**config.mk**
```make
export PLATFORM = ihp-sg13g2
export DESIGN_NAME = reorder_buffer
export DESIGN_NICKNAME = d
export VERILOG_FILES = /design/src/rtl/reorder_buffer.sv
export SDC_FILE = /design/constraint.sdc
export NUM_CORES = 2
export LEC_CHECK = 0
export BUFFER_PORTS_ARGS = -buffer_cell sg13g2_buf_2
export CAP_MARGIN = 20
export CORE_MARGIN = 35
export CORE_UTILIZATION = 56
export CTS_CLUSTER_DIAMETER = 80
export DETAILED_ROUTE_END_ITERATION = 16
export PLACE_DENSITY_LB_ADDON = 0.15
export SYNTH_ARGS = -nofsm -noshare
export SYNTH_HDL_FRONTEND = slang
export SYNTH_SLANG_ARGS = --single-unit
```
**constraint.sdc**
```tcl
create_clock -name clk_in -period 3.2 [get_ports clk_in]
set_input_delay 0.16 -clock clk_in [delete_from_list [all_inputs] [get_ports clk_in]]
set_output_delay 0.16 -clock clk_in [all_outputs]
set_load 0.01 [all_outputs]
```
**src/rtl/reorder_buffer.sv**
```systemverilog
// Circular in-order commit queue: accepts one issued instruction per cycle, collects RS/LSB results, retires the oldest.
// Commit pulses are registered, one cycle after the head becomes ready; a taken branch flushes on the same edge it raises clear.
module reorder_buffer #(
    parameter int ROB_WIDTH_BIT = 4,
    parameter int ROB_TYPE_BIT  = 2
) (
    input  logic                     clk_in,
    input  logic                     rst_in,
    input  logic                     rdy_in,
    input  logic                     dec_valid,
    input  logic [ROB_TYPE_BIT-1:0]  dec_type,
    input  logic [4:0]               dec_reg_id,
    input  logic [31:0]              dec_value,
    input  logic [31:0]              dec_inst_addr,
    input  logic [31:0]              dec_jump_addr,
    input  logic                     dec_ready,
    output logic                     rob_full,
    output logic [ROB_WIDTH_BIT-1:0] rob_free_id,
    input  logic                     rs_wb_valid,
    input  logic [ROB_WIDTH_BIT-1:0] rs_wb_id,
    input  logic [31:0]              rs_wb_value,
    input  logic                     lsb_wb_valid,
    input  logic [ROB_WIDTH_BIT-1:0] lsb_wb_id,
    input  logic [31:0]              lsb_wb_value,
    output logic                     reg_wr_valid,
    output logic [4:0]               reg_wr_id,
    output logic [31:0]              reg_wr_value,
    output logic [ROB_WIDTH_BIT-1:0] reg_wr_rob_id,
    output logic                     st_commit_valid,
    output logic [ROB_WIDTH_BIT-1:0] st_commit_rob_id,
    output logic                     clear,
    output logic [31:0]              clear_addr,
    output logic                     halt
);
    localparam int DEPTH = 1 << ROB_WIDTH_BIT;
    localparam int CW    = ROB_WIDTH_BIT + 1;
    localparam logic [CW-1:0] FULL_LVL = CW'(DEPTH - 1);
    localparam logic [ROB_TYPE_BIT-1:0] T_RG = ROB_TYPE_BIT'(0);
    localparam logic [ROB_TYPE_BIT-1:0] T_ST = ROB_TYPE_BIT'(1);
    localparam logic [ROB_TYPE_BIT-1:0] T_BR = ROB_TYPE_BIT'(2);
    localparam logic [ROB_TYPE_BIT-1:0] T_EX = ROB_TYPE_BIT'(3);

    logic [ROB_WIDTH_BIT-1:0] head, tail;
    logic [CW-1:0]            count;
    logic [DEPTH-1:0]         busy, ready;

    logic [ROB_TYPE_BIT-1:0]  e_type      [DEPTH];
    logic [4:0]               e_reg       [DEPTH];
    logic [31:0]              e_value     [DEPTH];
    logic [31:0]              e_inst_addr [DEPTH];
    logic [31:0]              e_jump      [DEPTH];

    logic                     enq, wb_ok_rs, wb_ok_lsb;
    logic                     can_commit, retire, taken;
    logic [ROB_TYPE_BIT-1:0]  head_type;

    assign rob_full    = (count >= FULL_LVL);
    assign rob_free_id = tail;

    assign head_type  = e_type[head];
    assign enq        = rdy_in && dec_valid && !clear;
    // A write-back aimed at the slot being refilled this cycle belongs to a dead instruction.
    assign wb_ok_rs   = rs_wb_valid && busy[rs_wb_id] && !(enq && (rs_wb_id == tail));
    assign wb_ok_lsb  = lsb_wb_valid && busy[lsb_wb_id] && !(enq && (lsb_wb_id == tail));
    assign can_commit = rdy_in && busy[head] && ready[head] && !halt;
    assign retire     = can_commit && (head_type != T_EX);
    assign taken      = retire && (head_type == T_BR) && e_value[head][0];

    // The PC travels with the entry for debug visibility only; retirement never reads it.
    logic unused_inst_addr;
    assign unused_inst_addr = ^e_inst_addr[head];

    // Payload storage: later assignments win, so RS beats LSB and enqueue beats both.
    always_ff @(posedge clk_in) begin
        if (rdy_in && !taken) begin
            if (wb_ok_lsb) e_value[lsb_wb_id] <= lsb_wb_value;
            if (wb_ok_rs)  e_value[rs_wb_id]  <= rs_wb_value;
            if (enq) begin
                e_type[tail]      <= dec_type;
                e_reg[tail]       <= dec_reg_id;
                e_value[tail]     <= dec_value;
                e_inst_addr[tail] <= dec_inst_addr;
                e_jump[tail]      <= dec_jump_addr;
            end
        end
    end

    always_ff @(posedge clk_in or negedge rst_in) begin
        if (!rst_in) begin
            head             <= '0;
            tail             <= '0;
            count            <= '0;
            busy             <= '0;
            ready            <= '0;
            halt             <= 1'b0;
            reg_wr_valid     <= 1'b0;
            reg_wr_id        <= '0;
            reg_wr_value     <= '0;
            reg_wr_rob_id    <= '0;
            st_commit_valid  <= 1'b0;
            st_commit_rob_id <= '0;
            clear            <= 1'b0;
            clear_addr       <= '0;
        end else begin
            reg_wr_valid     <= 1'b0;
            reg_wr_id        <= '0;
            reg_wr_value     <= '0;
            reg_wr_rob_id    <= '0;
            st_commit_valid  <= 1'b0;
            st_commit_rob_id <= '0;
            clear            <= 1'b0;
            clear_addr       <= '0;
            if (rdy_in) begin
                if (taken) begin
                    clear      <= 1'b1;
                    clear_addr <= e_jump[head];
                    head       <= '0;
                    tail       <= '0;
                    count      <= '0;
                    busy       <= '0;
                    ready      <= '0;
                end else begin
                    if (wb_ok_lsb) ready[lsb_wb_id] <= 1'b1;
                    if (wb_ok_rs)  ready[rs_wb_id]  <= 1'b1;
                    if (can_commit) begin
                        if (head_type == T_EX) begin
                            halt <= 1'b1;
                        end else begin
                            busy[head] <= 1'b0;
                            head       <= head + 1'b1;
                            case (head_type)
                                T_RG: begin
                                    reg_wr_valid  <= 1'b1;
                                    reg_wr_id     <= e_reg[head];
                                    reg_wr_value  <= e_value[head];
                                    reg_wr_rob_id <= head;
                                end
                                T_ST: begin
                                    st_commit_valid  <= 1'b1;
                                    st_commit_rob_id <= head;
                                end
                                default: ;
                            endcase
                        end
                    end
                    // Placed after commit so a full-wrap refill of the head slot keeps it busy.
                    if (enq) begin
                        busy[tail]  <= 1'b1;
                        ready[tail] <= dec_ready;
                        tail        <= tail + 1'b1;
                    end
                    case ({enq, retire})
                        2'b10:   count <= count + 1'b1;
                        2'b01:   count <= count - 1'b1;
                        default: count <= count;
                    endcase
                end
            end
        end
    end
endmodule
```
# Word-level counts from Yosys, hierarchy flattened
# Memories as Yosys holds them, arrays and structs flattened.
# Cells that the tools add are included.
dict set report word_totals {
  latchBits 0
  out_inout_bits 86
  rom_bits 0
  mem_bits_rw 1136
  word_cells 159
  inputBits 182
  reg_bits 126
  mem_count 4
}
dict set report op_classes {
  order_cmp 9
  n_mux 81
  shift 0
  n_div 0
  multipliers 0
  n_reduce_logical 32
  eq_ne 9
  n_bitwise 6
  add_sub_neg 4
}
# memory depth width rd rd_ports_with_merged_regs wr line_no
set mem_list {}
lappend mem_list {e_jump 16 32 1 0 1 51} ;# logic [31:0] e_jump [DEPTH];
lappend mem_list {e_value 16 32 1 0 3 49} ;# logic [31:0] e_value [DEPTH];
lappend mem_list {e_reg 16 5 1 0 1 48} ;# logic [4:0] e_reg [DEPTH];
lappend mem_list {e_type 16 2 1 0 1 47} ;# logic [ROB_TYPE_BIT-1:0] e_type [DEPTH];
# op count
set op_table {}
lappend op_table {{$mux W16} 14}
lappend op_table {{$mux W32} 7}
lappend op_table {{$mux W4} 15}
lappend op_table {{$or A16 B16 Y16} 3}
lappend op_table {{$mux W5} 6}
lappend op_table {{$mux W1} 29}
lappend op_table {{$lt A4 B5 Y1 const B} 4}
lappend op_table {{$logic_and A1 B1 Y1} 19}
lappend op_table {{$and A16 B16 Y16} 1}
lappend op_table {{$bmux W1 S4} 4}
lappend op_table {{$bwmux W16} 1}
lappend op_table {{$demux W1 S4} 4}
lappend op_table {{$ge A4 B1 Y1 const B} 4}
lappend op_table {{$not A16 Y16} 1}
lappend op_table {{$pmux W5 S2} 1}
lappend op_table {{$add A4 B1 Y4 const B} 2}
lappend op_table {{$eq A4 B4 Y1} 2}
lappend op_table {{$eq A2 B2 Y1 const B} 3}
lappend op_table {{$add A5 B1 Y5 const B} 1}
lappend op_table {{$ge A5 B4 Y1 const B} 1}
lappend op_table {{$logic_not A1 Y1} 5}
lappend op_table {{$sub A5 B1 Y5 const B} 1}
lappend op_table {{$eq A2 B1 Y1 const B} 2}
lappend op_table {{$ne A2 B2 Y1 const B} 2}
lappend op_table {{other kinds (7)} 9}

# Logic depth before layout (Yosys ltp)
dict set report depth {
  depth_word 17
  depth_mapped 17
  ltp_nobuf 9
}

# Least setup slack after synthesis
# OpenSTA, ideal clock, no wires.
dict set report synth_path {
  path_kind {register -> register}
  startpoint {register head[0]}
  endpoint {memory e_value[7][10]}
  setup_time_ns 0.127
  period_less_slack_ns 1.837
  required_time_ns 3.073
  path_slack_ns 1.363
  arrival_ns 1.710
  n_path_buf 6
  path_stages_with_launch 15
  path_cell_list {dfrbpq_1 buf_8 buf_16 mux4_1 mux4_1 nor2b_1 buf_4 inv_1 a21o_1 buf_8 and4_1 buf_4 buf_4 mux2_1 o21ai_1}
}
# element line_no
set synth_rtl {}
lappend synth_rtl {{start: declaration} 43} ;# logic [ROB_WIDTH_BIT-1:0] head, tail;
lappend synth_rtl {{start signal: assignment} 130} ;# head <= head + 1'b1;
lappend synth_rtl {{end: declaration} 49}

==> results.py <==
metrics = {
    "floorplan": {
        "io_pins": 268,
        "initial_utilization_pct": 56.6,
        "core-area_mm2": 0.218,
        "num_rows": 123,
        "die_w_um": 539,
        "die_y_um": 539,
        "die_area_mm2": 0.291,
        "tapCellCount": 0,
    },
    "sta": {
        "hold_viol_final": 0,
        "drv_fanout": 1,
        "tightest_slew_ps": 1410,
        "setup_tns_ps": 0,
        "maxSlewHeadroom_pct": 43.9,
        "rsz0062_at_grt": "no",
        "finalMaxSlewViolations": 0,
        "finalSetupViolations": 0,
        "max_freq_mhz": 327,
        "fin_crit_ps": 3060,
        "final.setup_skew_ps": 21.6,
        "timing.hold.ws_ps": 102,
        "finalCritPeriodShare_pct": 95.5,
    },
    "worst_setup_path": {
        "rrSetupSlack_ps": 140,
        "cp.required_ps": 3510,
        "crit_path_max_fanout": 8,
        "crit_path_end_kind": "flip-flop",
        "crit_arrival_ps": 3370,
        "r2r-end": "e_value[5][20]",
        "r2r_cells": 14,
        "start_kind": "flip-flop",
        "timing.rr.start": "head[1]",
        "crit_type": "flip-flop to flip-flop",
    },
    "drt": {
        "drc": 0,
        "vias_per_cell": 7.08,
        "wl_metal2_mm": 149,
        "route.metal4.wl_mm": 31.4,
        "vias": 53800,
        "totalWireLength_mm": 331,
        "antenna_left": 0,
        "drtIter0Drc": 5032,
        "drt-wirelength-per-cell_um": 43.5,
        "dr.pass1.iters": 7,
        "wl_metal3_mm": 148,
    },
    "logic_synthesis": {
        "yosysMostFrequentCell": "dfrbpq_1",
        "ys_top_cells_by_area": "dfrbpq_1 50%, mux2_1 13%, mux4_1 11%",
        "syn_area_mm2": 0.123,
        "synth_top_cell_by_area": "dfrbpq_1",
        "ys.flop_type": "dfrbpq_1",
        "synth.top_cell.area_share_pct": 50.1,
        "yosysWarnings": 1,
        "synth.avg_cell_area_um2": 21.7,
        "ys_types": 38,
        "yosys-top-cells-count": "1262 x dfrbpq_1, 873 x mux2_1, 630 x o21ai_1",
        "netlist_instances": 5688,
        "ys_ff_latch": 1262,
        "yosysSeqAreaShare_pct": 50.1,
    },
    "place": {
        "dp_hpwl_mm": 248,
        "portBuffers": 235,
        "gp_congestion": 0.548,
    },
    "flow_run": {
        "max_cap_violations": 0,
    },
    "final_layout": {
        "layout-drive-gt1-share_pct": 9.00,
        "num-nets-final": 7770,
        "area_growth_pct": 16.9,
        "antenna_cells": 0,
        "finish.utilization_pct": 66.2,
    },
    "grt": {
        "grt_max_degree": 17,
        "grt_pass1_wl_mm": 464,
        "antenna_found_initial": 5,
        "groute.usage.overall_pct": 14.2,
        "grt-ovfl-total": 0,
        "grt_pass1_vias": 53200,
    },
    "hold_path": {
        "hold_path_depth": 3,
        "min_from": "dec_reg_id[2]",
        "holdCritPathClass": "primary input to flip-flop",
        "min_to": "e_reg[11][2]",
    },
    "clock_tree": {
        "cts-buffers-inserted": 209,
        "clockRootBuffer": "buf_16",
        "clk_pin_slew_ps": 30,
        "htree_levels": 5,
        "cts_sinks": 1262,
        "clk_path_buf_depth": 4,
        "cts_tree": "built",
        "clk_latency_ps": 440,
    },
    "status": {
        "status": "finished, violations left",
        "violations": "fanout limit",
    },
    "pwr": {
        "vdd.ir_drop.worst_mv": 9.33,
        "p_per_area_mw_per_mm2": 427,
        "power_leakage_uw": 5.65,
    },
}
power by group:
group | internal (uW) | switching [uW]
registers | 29800 | 2420
logic | 8630 | 6110
clock network | 9580 | 4990
total | 48100 | 13500
worst max path at each step:
stage | slack, ps | from | end
finish | 140 | head[1] | e_value[5][20]
global route | 60 | head[1] | e_value[13][24]
CTS | 20 | head[0] | e_value[5][23]
detailed placement | 220 | head[0] | e_value[2][14]
global placement | 190 | head[0] | e_value[2][14]
floorplan | 1360 | head[0] | e_value[7][10]
layout by cell type, fill, tap and decap left out, drive strengths merged:
master,count
nor3,18
dlygate4sd3,137
buf,1423
xnor2,8
and3,39
tiehi,1136
nor4,4
nand4,100
nand2,355
nand2b,14
nand3b,11
xor2,12
inv,157
a21oi,138
o21ai,630
nand3,186
and4,6
mux2,873
nor2b,48
nor2,49
dfrbpq,1262
mux4,362
a22oi,408
and2,77
or2,9
a21o,44
a221oi,89
or3,2
logic make-up after synthesis:
group	count (synthesis)	share of synthesized area, %
and+or+nand+nor	918	6.53
AOI/OAI and AO/OA	1309	10.7
muxes	1235	24.0
buffers and inverters	943	8.35
other	1	0.00588
DFF	1262	50.1
xor gates and xnor gates	20	0.235
routing by layer:
metal   track usage [%]  part of all wire [%]
Metal4             1.97                   9.5
Metal2             32.3                    45
Metal5            0.184                  0.82
Metal3             23.3                    45
critical path, cell delays in order, from the launching register on:
cell	delay (ps)
dfrbpq_1	310
buf_2	250
mux4_1	280
mux4_1	280
nor2b_1	100
inv_1	50
a21o_2	210
buf_8	120
buf_1	110
nand4_1	60
buf_2	240
buf_1	290
nand4_1	190
nand3_1	70
dlygate4sd3_1	380
cell type report:
| type | count | area (um2) |
|---|---|---|
| Fill cell | 9895 | 73800 |
| Sequential cell | 1262 | 61800 |
| Multi-Input combinational cell | 3482 | 51300 |
| Timing Repair Buffer | 1349 | 12500 |
| Clock buffer | 211 | 9550 |
| Tie cell | 1136 | 8240 |
| Inverter | 148 | 816 |
| Clock inverter | 9 | 50.8 |
what timing repair did:
item	4_1_cts	5_1_grt
endpoints found under the setup margin	0	13
endpoints found under the hold margin	477	0
hold buffers	137	0
gates resized for setup	0	5
setup buffers	0	7
stage by stage:
step | instance area, um2 | setup slack [ps] | cells | total power, uW
3_5_place_dp | 132000 | 217 | 7233 | 46700
4_1_cts | 144000 | 19.9 | 7590 | 61300
6_report | 144000 | 145 | 7597 | 61600
3_3_place_gp | 132000 | 187 | 7233 | 46300
5_1_grt | 144000 | 58.2 | 7597 | 63400
2_1_floorplan | 132000 | 1360 | 6823 | 42900
Power figures use the tool's default switching activity.
